$ cat src/rtl/arts_div_pkg.sv
// Shared constants, FSM states and shift helper for the ARTS approximate divider.
package arts_div_pkg;

  localparam int N    = 32;
  localparam int W    = 8;
  localparam int KW   = 2;
  localparam int SEGS = N / W;
  localparam int CW   = $clog2(2 * W);
  localparam int SW   = 8;

  typedef enum logic [2:0] {
    IDLE,
    SEG,
    DIV,
    SCALE,
    DONE
  } state_t;

  typedef logic signed [SW-1:0] shamt_t;

  // Window quotient scale: W*(Ka-Kb) - W, ranges -N..+2W.
  function automatic shamt_t shift_amount(input logic [KW-1:0] ka, input logic [KW-1:0] kb);
    return shamt_t'(W * (int'(ka) - int'(kb)) - W);
  endfunction

endpackage

$ cat src/rtl/arts_seg_detect.sv
// Leading W-bit segment detection: index, 2W-bit window and leading segment.
module arts_seg_detect
  import arts_div_pkg::*;
(
  input  logic [N-1:0]   x,
  output logic [KW-1:0]  k,
  output logic [2*W-1:0] win,
  output logic [W-1:0]   lead
);

  logic [W-1:0]    seg [SEGS];
  logic [SEGS-1:0] nz;

  for (genvar gi = 0; gi < SEGS; gi++) begin : g_seg
    assign seg[gi] = x[gi*W +: W];
    assign nz[gi]  = |seg[gi];
  end

  always_comb begin
    k = '0;
    for (int i = 0; i < SEGS; i++) begin
      if (nz[i]) k = KW'(i);
    end
  end

  always_comb begin
    lead = seg[k];
    if (k == '0) win = {seg[0], {W{1'b0}}};
    else         win = {seg[k], seg[k - KW'(1)]};
  end

endmodule

$ cat src/rtl/arts_div_n32_w8.sv
// Sequential approximate unsigned divider: segment windowing, bit-serial
// restoring divide on the window, then rescale by the segment offsets.
module arts_div_n32_w8
  import arts_div_pkg::*;
(
  input  logic         clk,
  input  logic         rst,
  input  logic         in_valid,
  output logic         in_ready,
  input  logic [N-1:0] a,
  input  logic [N-1:0] b,
  output logic         out_valid,
  input  logic         out_ready,
  output logic [N-1:0] q,
  output logic         dbz
);

  state_t         state_reg, state_next;
  logic [N-1:0]   a_reg, a_next;
  logic [N-1:0]   b_reg, b_next;
  logic [2*W-1:0] wd_reg, wd_next;
  logic [W-1:0]   ds_reg, ds_next;
  logic [W:0]     rem_reg, rem_next;
  logic [2*W-1:0] qw_reg, qw_next;
  logic [CW-1:0]  cnt_reg, cnt_next;
  shamt_t         sh_reg, sh_next;
  logic [N-1:0]   q_reg, q_next;
  logic           dbz_reg, dbz_next;

  logic [KW-1:0]  ka, kb;
  logic [2*W-1:0] a_win, b_win;
  logic [W-1:0]   a_lead, b_lead;
  logic [W:0]     rem_shift;
  logic [W:0]     ds_ext;
  logic [N-1:0]   qw_ext;
  logic [SW-1:0]  sh_mag;
  logic           a_zero, b_zero;

  arts_seg_detect u_seg_a (.x(a_reg), .k(ka), .win(a_win), .lead(a_lead));
  arts_seg_detect u_seg_b (.x(b_reg), .k(kb), .win(b_win), .lead(b_lead));

  // Leading segment / window are nonzero exactly when the operand is nonzero.
  assign a_zero    = (a_lead == '0);
  assign b_zero    = (b_win == '0);
  assign rem_shift = (rem_reg << 1) | {{W{1'b0}}, wd_reg[2*W-1]};
  assign ds_ext    = {1'b0, ds_reg};
  assign qw_ext    = {{(N-2*W){1'b0}}, qw_reg};
  assign sh_mag    = sh_reg[SW-1] ? SW'(-sh_reg) : SW'(sh_reg);

  assign q   = q_reg;
  assign dbz = dbz_reg;

  always_comb begin
    state_next = state_reg;
    a_next     = a_reg;
    b_next     = b_reg;
    wd_next    = wd_reg;
    ds_next    = ds_reg;
    rem_next   = rem_reg;
    qw_next    = qw_reg;
    cnt_next   = cnt_reg;
    sh_next    = sh_reg;
    q_next     = q_reg;
    dbz_next   = dbz_reg;
    in_ready   = 1'b0;
    out_valid  = 1'b0;
    case (state_reg)
      IDLE: begin
        in_ready = 1'b1;
        if (in_valid) begin
          a_next     = a;
          b_next     = b;
          state_next = SEG;
        end
      end
      SEG: begin
        wd_next  = a_win;
        ds_next  = b_lead;
        sh_next  = shift_amount(ka, kb);
        rem_next = '0;
        qw_next  = '0;
        cnt_next = CW'(2 * W - 1);
        if (b_zero) begin
          q_next     = '1;
          dbz_next   = 1'b1;
          state_next = DONE;
        end else if (a_zero) begin
          q_next     = '0;
          dbz_next   = 1'b0;
          state_next = DONE;
        end else begin
          dbz_next   = 1'b0;
          state_next = DIV;
        end
      end
      DIV: begin
        wd_next  = wd_reg << 1;
        cnt_next = cnt_reg - CW'(1);
        if (rem_shift >= ds_ext) begin
          rem_next = rem_shift - ds_ext;
          qw_next  = {qw_reg[2*W-2:0], 1'b1};
        end else begin
          rem_next = rem_shift;
          qw_next  = {qw_reg[2*W-2:0], 1'b0};
        end
        if (cnt_reg == '0) state_next = SCALE;
      end
      SCALE: begin
        // Negative shifts drop the bits that fall below bit 0.
        q_next     = sh_reg[SW-1] ? (qw_ext >> sh_mag) : (qw_ext << sh_mag);
        state_next = DONE;
      end
      DONE: begin
        out_valid = 1'b1;
        if (out_ready) state_next = IDLE;
      end
      default: state_next = IDLE;
    endcase
  end

  always_ff @(posedge clk or posedge rst) begin
    if (rst) begin
      state_reg <= IDLE;
      a_reg     <= '0;
      b_reg     <= '0;
      wd_reg    <= '0;
      ds_reg    <= '0;
      rem_reg   <= '0;
      qw_reg    <= '0;
      cnt_reg   <= '0;
      sh_reg    <= '0;
      q_reg     <= '0;
      dbz_reg   <= 1'b0;
    end else begin
      state_reg <= state_next;
      a_reg     <= a_next;
      b_reg     <= b_next;
      wd_reg    <= wd_next;
      ds_reg    <= ds_next;
      rem_reg   <= rem_next;
      qw_reg    <= qw_next;
      cnt_reg   <= cnt_next;
      sh_reg    <= sh_next;
      q_reg     <= q_next;
      dbz_reg   <= dbz_next;
    end
  end

endmodule

$ cat config.mk
export PLATFORM = ihp-sg13g2
export DESIGN_NAME = arts_div_n32_w8
export DESIGN_NICKNAME = d
export VERILOG_FILES = /design/src/rtl/arts_div_pkg.sv /design/src/rtl/arts_seg_detect.sv /design/src/rtl/arts_div_n32_w8.sv
export SDC_FILE = /design/constraint.sdc
export NUM_CORES = 1
export LEC_CHECK = 0
export ABC_CLOCK_PERIOD_IN_PS = 10000
export BUFFER_PORTS_ARGS = -buffer_cell sg13g2_buf_2
export CAP_MARGIN = 20
export CORE_ASPECT_RATIO = 1.5
export CORE_MARGIN = 24
export CORE_UTILIZATION = 50
export DETAILED_ROUTE_END_ITERATION = 12
export GPL_ROUTABILITY_DRIVEN = 0
export PLACE_DENSITY = 0.82
export SLEW_MARGIN = 20
export SYNTH_ARGS = -nofsm -noshare
export SYNTH_HDL_FRONTEND = slang
export SYNTH_HIERARCHICAL = 1
export SYNTH_SLANG_ARGS = --single-unit
$ cat constraint.sdc
create_clock -name clk -period 10 [get_ports clk]
set_input_delay 1 -clock clk [delete_from_list [all_inputs] [get_ports clk]]
set_output_delay 1 -clock clk [all_outputs]
set_load 0.05 [all_outputs]
==> results by group, run 1 <==
STA
  – Max-fanout violation count: 1
  – Final Skew: ~8 ps
  – Slew @ Worst Pin: 612.1 ps
  – Tmin final: ~3200 ps
  – Final Max Tran Viols: 0
  – TNS Setup: 0 ps
  – Final setup viols: 0
  – Fin. Hold Viols: 0
  – Period utilization: about a third
  – RSZ-0062 raised after global routing: no
  – Slew margin rel.: approximately 76%
  – Fmax: 312.4 MHz
  – Worst Setup Slack, final: 6799 ps

Critical path
  – Crit. End Element: flop
  – CP Cell Sequence: nor4_2 > nand2_2 > o21ai_1 > o21ai_1 > nor4_1 > nand4_1 > nand3_1 > nand2_1 > nor2_2 > buf_1 > buf_1 > buf_1 > buf_1 > a22oi_1
  – WP data required: 10,240 ps
  – Most Frequent Cell on Critical Path: buf_1
  – Crit path launch type: flop
  – Reg2Reg Setup Slack: between 6000 and 7000 ps
  – Largest stage delay on the critical path: roughly 390 ps
  – Crit-path slowest cell: o21ai_1
  – CP max FO: 8
  – Crit path from: b_reg[21]
  – Worst EP arrival: 3440 ps
  – CP bufs+invs: 4
  – Worst reg2reg path startpoint: b_reg[21]
  – Crit Path Category: reg2reg
  – Critical R2R Capture: q[24]
  – Reg2reg path depth: 14
  – CP delay by family, top: simple AND/OR/NAND/NOR gates

Hold path
  – Hold Path Depth: 2
  – Hold path endpoint: wd_reg[11]
  – Worst hold path class: reg2reg
  – Hold Startpoint: wd_reg[10]

Synthesis
  – YS warnings: 5
  – Library cells used by synthesis: 37
  – Cell taking the most area after synthesis: dfrbpq_1
  – Syn_nets: roughly 900
  – Register area share after synthesis: 52.28%
  – Synthesized instance count: 828
  – Number of synthesized register bits: 155
  – Most numerous cell in the Yosys netlist: dfrbpq_1
  – Top post-synthesis cells by area: dfrbpq_1, mux2_1, a22oi_1
  – Syn Std Cell Area: 0.01453 mm2
  – Top_reg_cell synth: dfrbpq_1
  – Yosys top cell area share: 52.28%
  – Synth cell count leaders: dfrbpq_1, o21ai_1, mux2_1
  – Syn avg cell area: about 18 um2

Die
  – Tap cells: 0
  – Starting Density: 51.31%
  – Io pins: ~100
  – Die ar.: 0.04806 mm2
  – Core area: 0.02832 mm2
  – Chip height: 256.8 um
  – Rows: 54
  – DIE WIDTH: 187.2 um

Clock network
  – PostCTS Resize Cnt: 0
  – Clk Latency, worst-skew pair: 370 ps
  – Clk slew on worst S/H paths: around 30 ps
  – Post-cts hold buffer count: 0
  – CTS Buf Count: 49
  – CTS root buf: buf_8
  – CTS max path bufs: 3
  – Htree depth: 5
  – CTS tree: done
  – Clock sinks: 155
  – Postcts setup bufs: 0

Power and ir drop
  – Peak supply drop: 3.519 mV
  – Leakage Power: ~830 nW
  – Pwr Total: roughly 2.8 mW
  – Cell Pwr Density: between 150 and 200 mW/mm2

Layout
  – # diodes: 0
  – Ratio of cells with drive above 1 in the final layout: 17.14%
  – Layout area overhead: 16.54%
  – Nets: 1,057
  – Utilization after layout: 59.79%
  – Fillcell total: between 1,000 and 1,500
  – Cell area after layout: ~0.017 mm2

Placement
  – Place WS: 6891 ps
  – Area after DPL: 0.01540 mm2
  – DPL Wire Length: 20.93 mm
  – Port Buf Inserts: between 100 and 150

Detailed routing
  – Vias per Instance: about 6.7
  – Detailed-route via count: 6,649
  – Total iterations of the first detailed-routing run: 4
  – Antenna Nets Post-Route: 0
  – Final WL: around 27 mm
  – # DRC: 0
  – 1st-iter DRT viols: 474
  – WL per Instance: 27.36 um

Global route
  – First-pass GRT wire length: 42.47 mm
  – Largest net degree at the start of global routing: 17
  – Initial antenna violation count: 0
  – Vias in the first global route: ~6,500
  – Gr usage total: 7.658%
  – GRT overflow: 0

Run status
  – Outcome: complete, but fails checks
  – Violated checks: max-fanout violations

Flow run
  – Max Cap Viol: 0
-- stage by stage --
step | hold slack, ps | instances
floorplan | 263.0 | 828
global placement | 275.6 | 938
global route | 288.9 | 992
CTS | 275.2 | 992
detailed placement | 280.2 | 938
finish | 286.7 | 992
-- worst max path at each step --
stage | endpoint | slack [ps] | cells past startpoint
2_1_floorplan | a_reg[0] | 6150 | 1
4_1_cts | q[25] | 6830 | 14
3_3_place_gp | q[28] | 7040 | 14
6_report | q[24] | 6800 | 14
5_1_grt | q[30] | 6460 | 14
3_5_place_dp | q[24] | 6890 | 14
-- worst min-delay path, cell delays in order, from the launching register on --
cell and delay, ps:
dfrbpq_1 180, nand2_1 40, o21ai_1 40
-- layout by cell type (no fill, tap or decap), types with 23 or more instances in the layout --
master / instances
dfrbpq_1: 155
buf_2: 102
o21ai_1: 84
mux2_1: 82
a22oi_1: 81
inv_1: 80
buf_1: 73
nand2_1: 62
a21oi_1: 51
buf_8: 33
and2_1: 24
nor4_1: 23
-- report_power, final --
group | internal, mW | switching (mW)
Combinational | 0.336 | 0.432
Clock | 0.475 | 0.207
Sequential | 1.22 | 0.172
Total | 2.03 | 0.810
-- final cells by class --
type	count	area [um2]	share of cell area [%]
flip-flops and latches	155	7593	44.85
clock buffers	49	1504	8.884
clock inverters	5	27.22	0.1608
multi-input cells	533	5942	35.10
repair buffers	175	1455	8.595
inverters	75	408.2	2.411
-- layer usage --
| layer | wire, um | vias to the layer above | share of wire, % | track usage (%) |
|---|---|---|---|---|
| Metal5 | 0 | - | 0 | 0 |
| Metal4 | 1888 | 0 | 7.0 | 0.6665 |
| Metal3 | 11300 | 264 | 42 | 10.94 |
| Metal2 | 13960 | 3034 | 51 | 20.02 |
| Metal1 | - | 3351 | - | - |
-- kinds of logic (layout without fill, tap and decap cells) --
logic type / Yosys count / after routing / share of synthesized area (%)
simple gates: 212 / 212 / 13.94
compound gates: 225 / 225 / 15.31
xor+xnor: 14 / 14 / 1.399
flops: 155 / 155 / 52.28
mux: 82 / 82 / 10.24
buf+inv: 140 / 304 / 6.833
Note: power is estimated with default switching activity, not from simulation.
==> run 2, diff against run 1 <==
- ABC_CLOCK_PERIOD_IN_PS: 10000 -> 2600
- PLACE_DENSITY: 0.82 -> 0.85
- clock period: 10 -> 2.6 ns (I/O delays scaled with it)
==> results by group, run 2 (synthesis gave the netlist of run 1 again) <==
Global route
  – Largest net degree at the start of global routing: 17
  – Vias in the first global route: 6,584
  – Gr usage total: 7.813%
  – GRT overflow: 0
  – Initial antenna violation count: 0
  – First-pass GRT wire length: between 40 and 50 mm

Critical path
  – Crit-path slowest cell: nor4_2
  – Largest stage delay on the critical path: 310 ps
  – CP bufs+invs: 4
  – WP data required: 2830 ps
  – CP Cell Sequence: nor4_2 > nand2_2 > o21ai_1 > buf_2 > buf_1 > o21ai_1 > nor4_1 > nand4_1 > nand3_1 > nand2_1 > buf_1 > buf_1 > a22oi_1
  – Crit. End Element: flop
  – Worst reg2reg path startpoint: b_reg[21]
  – Reg2Reg Setup Slack: 230 ps
  – Worst EP arrival: 2600 ps
  – Crit path launch type: flop
  – Most Frequent Cell on Critical Path: buf_1
  – Critical R2R Capture: q[20]
  – CP max FO: 8
  – Reg2reg path depth: 13
  – CP delay by family, top: simple AND/OR/NAND/NOR gates
  – Crit Path Category: reg2reg

Hold path
  – Hold Path Depth: 2
  – Worst hold path class: in2reg
  – Hold path endpoint: state_reg[2]
  – Hold Startpoint: out_ready

Power and ir drop
  – Leakage Power: 838.7 nW
  – Switching Fraction: 28.62%
  – Share of power burned in registers: 48.8%
  – Clock power frac: 23.9%
  – Cell Pwr Density: ~640 mW/mm2
  – Comb pwr share: a little over a quarter
  – Internal: 7.842 mW
  – Peak supply drop: 8.837 mV
  – Net Sw Power: 3.145 mW

Clock network
  – CTS Buf Count: 49
  – Clk slew on worst S/H paths: 20 ps
  – Clk Latency, worst-skew pair: roughly 370 ps
  – CTS tree: done
  – Post-cts hold buffer count: 0
  – CTS root buf: buf_8
  – CTS max path bufs: 3
  – Clock sinks: 155
  – Htree depth: 5

Flow run
  – Max Cap Viol: 0

Die
  – Io pins: 103
  – DIE WIDTH: 187.2 um
  – Die ar.: 0.04806 mm2
  – Chip height: 256.8 um
  – Core area: 0.02832 mm2
  – Rows: 54
  – Starting Density: roughly 50%
  – Tap cells: 0

Layout
  – Layout area overhead: 17.40%
  – Commonest non-fill, non-tap cell in the layout: dfrbpq_1
  – Most frequent cells in the layout: dfrbpq_1, buf_2, o21ai_1, mux2_1, buf_1
  – # diodes: 0
  – Utilization after layout: 60.23%
  – Ratio of cells with drive above 1 in the final layout: 17.61%
  – Nets: 1,070

STA
  – Fin. Hold Viols: 0
  – Slew margin rel.: 77.31%
  – Period utilization: 91.08%
  – Slew @ Worst Pin: 569.0 ps
  – Fmax: 422.3 MHz
  – Final setup viols: 0
  – TNS Setup: 0 ps
  – RSZ-0062 raised after global routing: no
  – Max-fanout violation count: 1
  – Tmin final: 2368 ps
  – Final Skew: 12.25 ps
  – Final Max Tran Viols: 0

Detailed routing
  – Final WL: between 20 and 30 mm
  – WL per Instance: 27.75 um
  – Antenna Nets Post-Route: 0
  – Detailed-route via count: 6,719
  – 1st-iter DRT viols: between 400 and 500
  – # DRC: 0
  – Vias per Instance: 6.686
  – Total iterations of the first detailed-routing run: 4

Placement
  – Port Buf Inserts: 102
  – DPL Wire Length: ~21 mm

Run status
  – Outcome: complete, but fails checks
  – Violated checks: max-fanout violations
## run 2: what timing repair did
| item | CTS | global route |
|---|---|---|
| setup buffers | 0 | 4 |
| endpoints found under the setup margin | 0 | 31 |
| gates resized for setup | 0 | 2 |
## run 2: layout make-up
| cell class | instances | area, um2 |
|---|---|---|
| Multi-Input combinational cell | 533 | 5964 |
| Fill cell | 1364 | 11260 |
| Clock buffer | 49 | 1504 |
| Timing Repair Buffer | 188 | 1557 |
| Clock inverter | 5 | 27.22 |
| Sequential cell | 155 | 7593 |
| Inverter | 75 | 410.1 |
## run 2: worst max-delay path by stage
stage | startpoint | to | slack (ps) | depth (start not counted)
after floorplan | b_reg[21] | q[0] | 610 | 14
after global placement | b_reg[25] | q[23] | 310 | 12
after detailed placement | b_reg[21] | q[20] | 150 | 11
after CTS | b_reg[21] | q[6] | 160 | 11
after global routing | b_reg[20] | q[20] | 30 | 12
final | b_reg[21] | q[20] | 230 | 13
## run 2: metal layers
layer	vias to the layer above	global-route usage (%)	part of all wire [%]	wire length (um)
Metal4	2	0.4258	6.1	1709
Metal1	3379	-	-	-
Metal2	3074	20.62	52	14630
Metal3	264	11.21	41	11550
Metal5	-	0	0.022	6
## run 2: power by group through the flow
stage                     sequential [mW]  combinational (mW)  clock [mW]
after global placement               5.33                2.90           0
after floorplan                      5.56                2.00           0
after detailed placement             5.38                2.96           0
after global routing                 5.47                3.28        2.77
final                                5.36                3.00        2.63
after CTS                            5.36                2.99        2.65
## run 2: per-stage QoR
step           worst slack, ps  cell area [um2]  cells  power, mW  hold WS, ps
4_1_cts                  158.9            17000   1001      11.00        36.58
3_3_place_gp             314.4            15470    947      8.225        275.0
3_5_place_dp             154.8            15470    947      8.338        270.9
6_report                 231.8            17060   1005      10.99        43.53
5_1_grt                  33.29            17060   1005      11.52        28.46
2_1_floorplan            609.4            14530    828      7.564        263.0
==> run 3, diff against run 2 <==
- CTS_BUF_LIST: default -> sg13g2_buf_4
- GPL_TIMING_DRIVEN: default -> 0
==> results by group, run 3 (synthesis gave the netlist of run 1 again) <==
STA
  – Tmin final: around 2500 ps
  – RSZ-0062 raised after global routing: no
  – Fmax: 407.9 MHz
  – Fin. Hold Viols: 0
  – Max-fanout violation count: 1
  – Slew margin rel.: 88.45%
  – Final Max Tran Viols: 0
  – Final Skew: around 14 ps
  – Final setup viols: 0
  – Slew @ Worst Pin: about 290 ps
  – Period utilization: a little over nine tenths

Die
  – Starting Density: 51.31%
  – Rows: 54
  – Die ar.: between 0.04 and 0.05 mm2
  – DIE WIDTH: 187.2 um
  – Core area: roughly 0.028 mm2
  – Tap cells: 0
  – Io pins: 103
  – Chip height: 256.8 um

Detailed routing
  – WL per Instance: around 28 um
  – 1st-iter DRT viols: 458
  – Detailed-route via count: 6,982
  – Antenna Nets Post-Route: 0
  – Vias per Instance: roughly 6.6
  – # DRC: 0
  – Final WL: 29.88 mm
  – Total iterations of the first detailed-routing run: 5

Power and ir drop
  – Cell Pwr Density: 587.6 mW/mm2
  – Internal: 6.845 mW
  – Clock power frac: 13.2%
  – Pwr Total: 9.891 mW
  – Switching Fraction: between 30% and 40%
  – Leakage Power: 823.4 nW
  – Comb pwr share: 32.7%
  – Share of power burned in registers: between 50 and 60%
  – Net Sw Power: slightly above 3 mW
  – Peak supply drop: 6.758 mV

Hold path
  – Worst hold path class: in2reg
  – Hold Startpoint: a[0]
  – Hold Path Depth: 2
  – Hold path endpoint: a_reg[0]

Layout
  – Fillcell total: 1,435
  – Layout area overhead: 15.86%
  – # diodes: 0
  – Ratio of cells with drive above 1 in the final layout: between 15 and 20%
  – Most frequent cells in the layout: dfrbpq_1, buf_2, buf_1, o21ai_1, mux2_1
  – Cell area after layout: between 0.015 and 0.02 mm2
  – Fin cells: ~1,100
  – Nets: 1,128
  – Commonest non-fill, non-tap cell in the layout: dfrbpq_1

Critical path
  – Crit path launch type: flop
  – Reg2reg path depth: 18
  – WP data required: roughly 2900 ps
  – CP max FO: 8
  – Crit Path Category: reg2reg
  – Crit. End Element: flop
  – Worst reg2reg path startpoint: b_reg[21]
  – Worst EP arrival: 2700 ps
  – Reg2Reg Setup Slack: 150 ps
  – Critical R2R Capture: q[27]

Clock network
  – CTS max path bufs: 3
  – Clk Latency, worst-skew pair: 390 ps
  – Clk slew on worst S/H paths: 50 ps
  – CTS root buf: buf_4
  – Htree depth: 5
  – CTS Buf Count: 49
  – Clock sinks: 155
  – CTS tree: done

Placement
  – Inst Count DP: 1,000
  – Area after DPL: roughly 0.016 mm2
  – Port Buf Inserts: just over 100
  – DPL Wire Length: 23.10 mm

Run status
  – Outcome: complete, but fails checks
  – Violated checks: max-fanout violations

Global route
  – First-pass GRT wire length: 46.10 mm
  – Vias in the first global route: 6,914
  – GRT overflow: 0
  – Gr usage total: 8.349%
  – Initial antenna violation count: 0
  – Largest net degree at the start of global routing: 17

Flow run
  – Max Cap Viol: 0
-- run 3: layout make-up --
cell class / instances / area, um2 / share of cell area (%)
Clock buffer: 49 / 711.2 / 4.226
Inverter: 75 / 410.1 / 2.436
Multi-Input combinational cell: 533 / 5964 / 35.43
Clock inverter: 5 / 27.22 / 0.1617
Sequential cell: 155 / 7593 / 45.11
Timing Repair Buffer: 181 / 1542 / 9.162
Buffer: 65 / 584.2 / 3.471
-- run 3: what timing repair did --
item / in CTS / in global routing
setup endpoints to repair: 33 / 27
hold buffers: 0 / 1
pin swaps: 3 / 4
hold endpoints to repair: 0 / 1
setup buffers: 5 / 3
resized for setup: 0 / 8
-- run 3: power by group through the flow --
stage | logic [mW] | registers, mW | clock network (mW)
floorplan | 2.00 | 5.56 | 0
global placement | 2.98 | 5.35 | 0
detailed placement | 3.17 | 5.37 | 0
CTS | 3.21 | 5.34 | 1.32
global route | 3.51 | 5.45 | 1.42
finish | 3.23 | 5.35 | 1.30
-- run 3: per-layer routing --
| layer | wire length [um] | track usage (%) |
|---|---|---|
| Metal2 | 15140 | 21.68 |
| Metal5 | 0 | 0 |
| Metal4 | 2535 | 0.8610 |
| Metal3 | 12210 | 11.94 |
-- run 3: how the worst max path moves through the flow --
stage | from | endpoint
2_1_floorplan | b_reg[21] | q[0]
5_1_grt | b_reg[21] | q[27]
6_report | b_reg[21] | q[27]
3_5_place_dp | b_reg[21] | q[24]
4_1_cts | b_reg[30] | q[27]
3_3_place_gp | b_reg[21] | q[28]
-- run 3: metrics by stage --
| step | setup TNS [ps] | util [%] | hold WS (ps) | setup slack (ps) |
|---|---|---|---|---|
| after global placement | -1907 | 54.58 | 272.8 | -68.04 |
| after floorplan | 0 | - | 263.0 | 609.4 |
| after CTS | 0 | 59.20 | 18.43 | 14.38 |
| final | 0 | 59.45 | 60.95 | 148.2 |
| after detailed placement | -7129 | 56.38 | 277.9 | -294.1 |
| after global routing | 0 | 59.45 | 12.11 | 9.518 |
-- run 3: critical path, cell delays in order (launching register included) --
cell      delay, ps
dfrbpq_1        250
nor4_2          230
nand2_2         120
buf_2           150
o21ai_1         100
buf_2           150
o21ai_1         100
buf_1            90
nor4_1          170
nand4_1         160
buf_4           120
nand3_1          50
nand2_1          60
buf_4           100
nor2_2           70
buf_8            90
buf_8            70
buf_2           120
a22oi_1          90
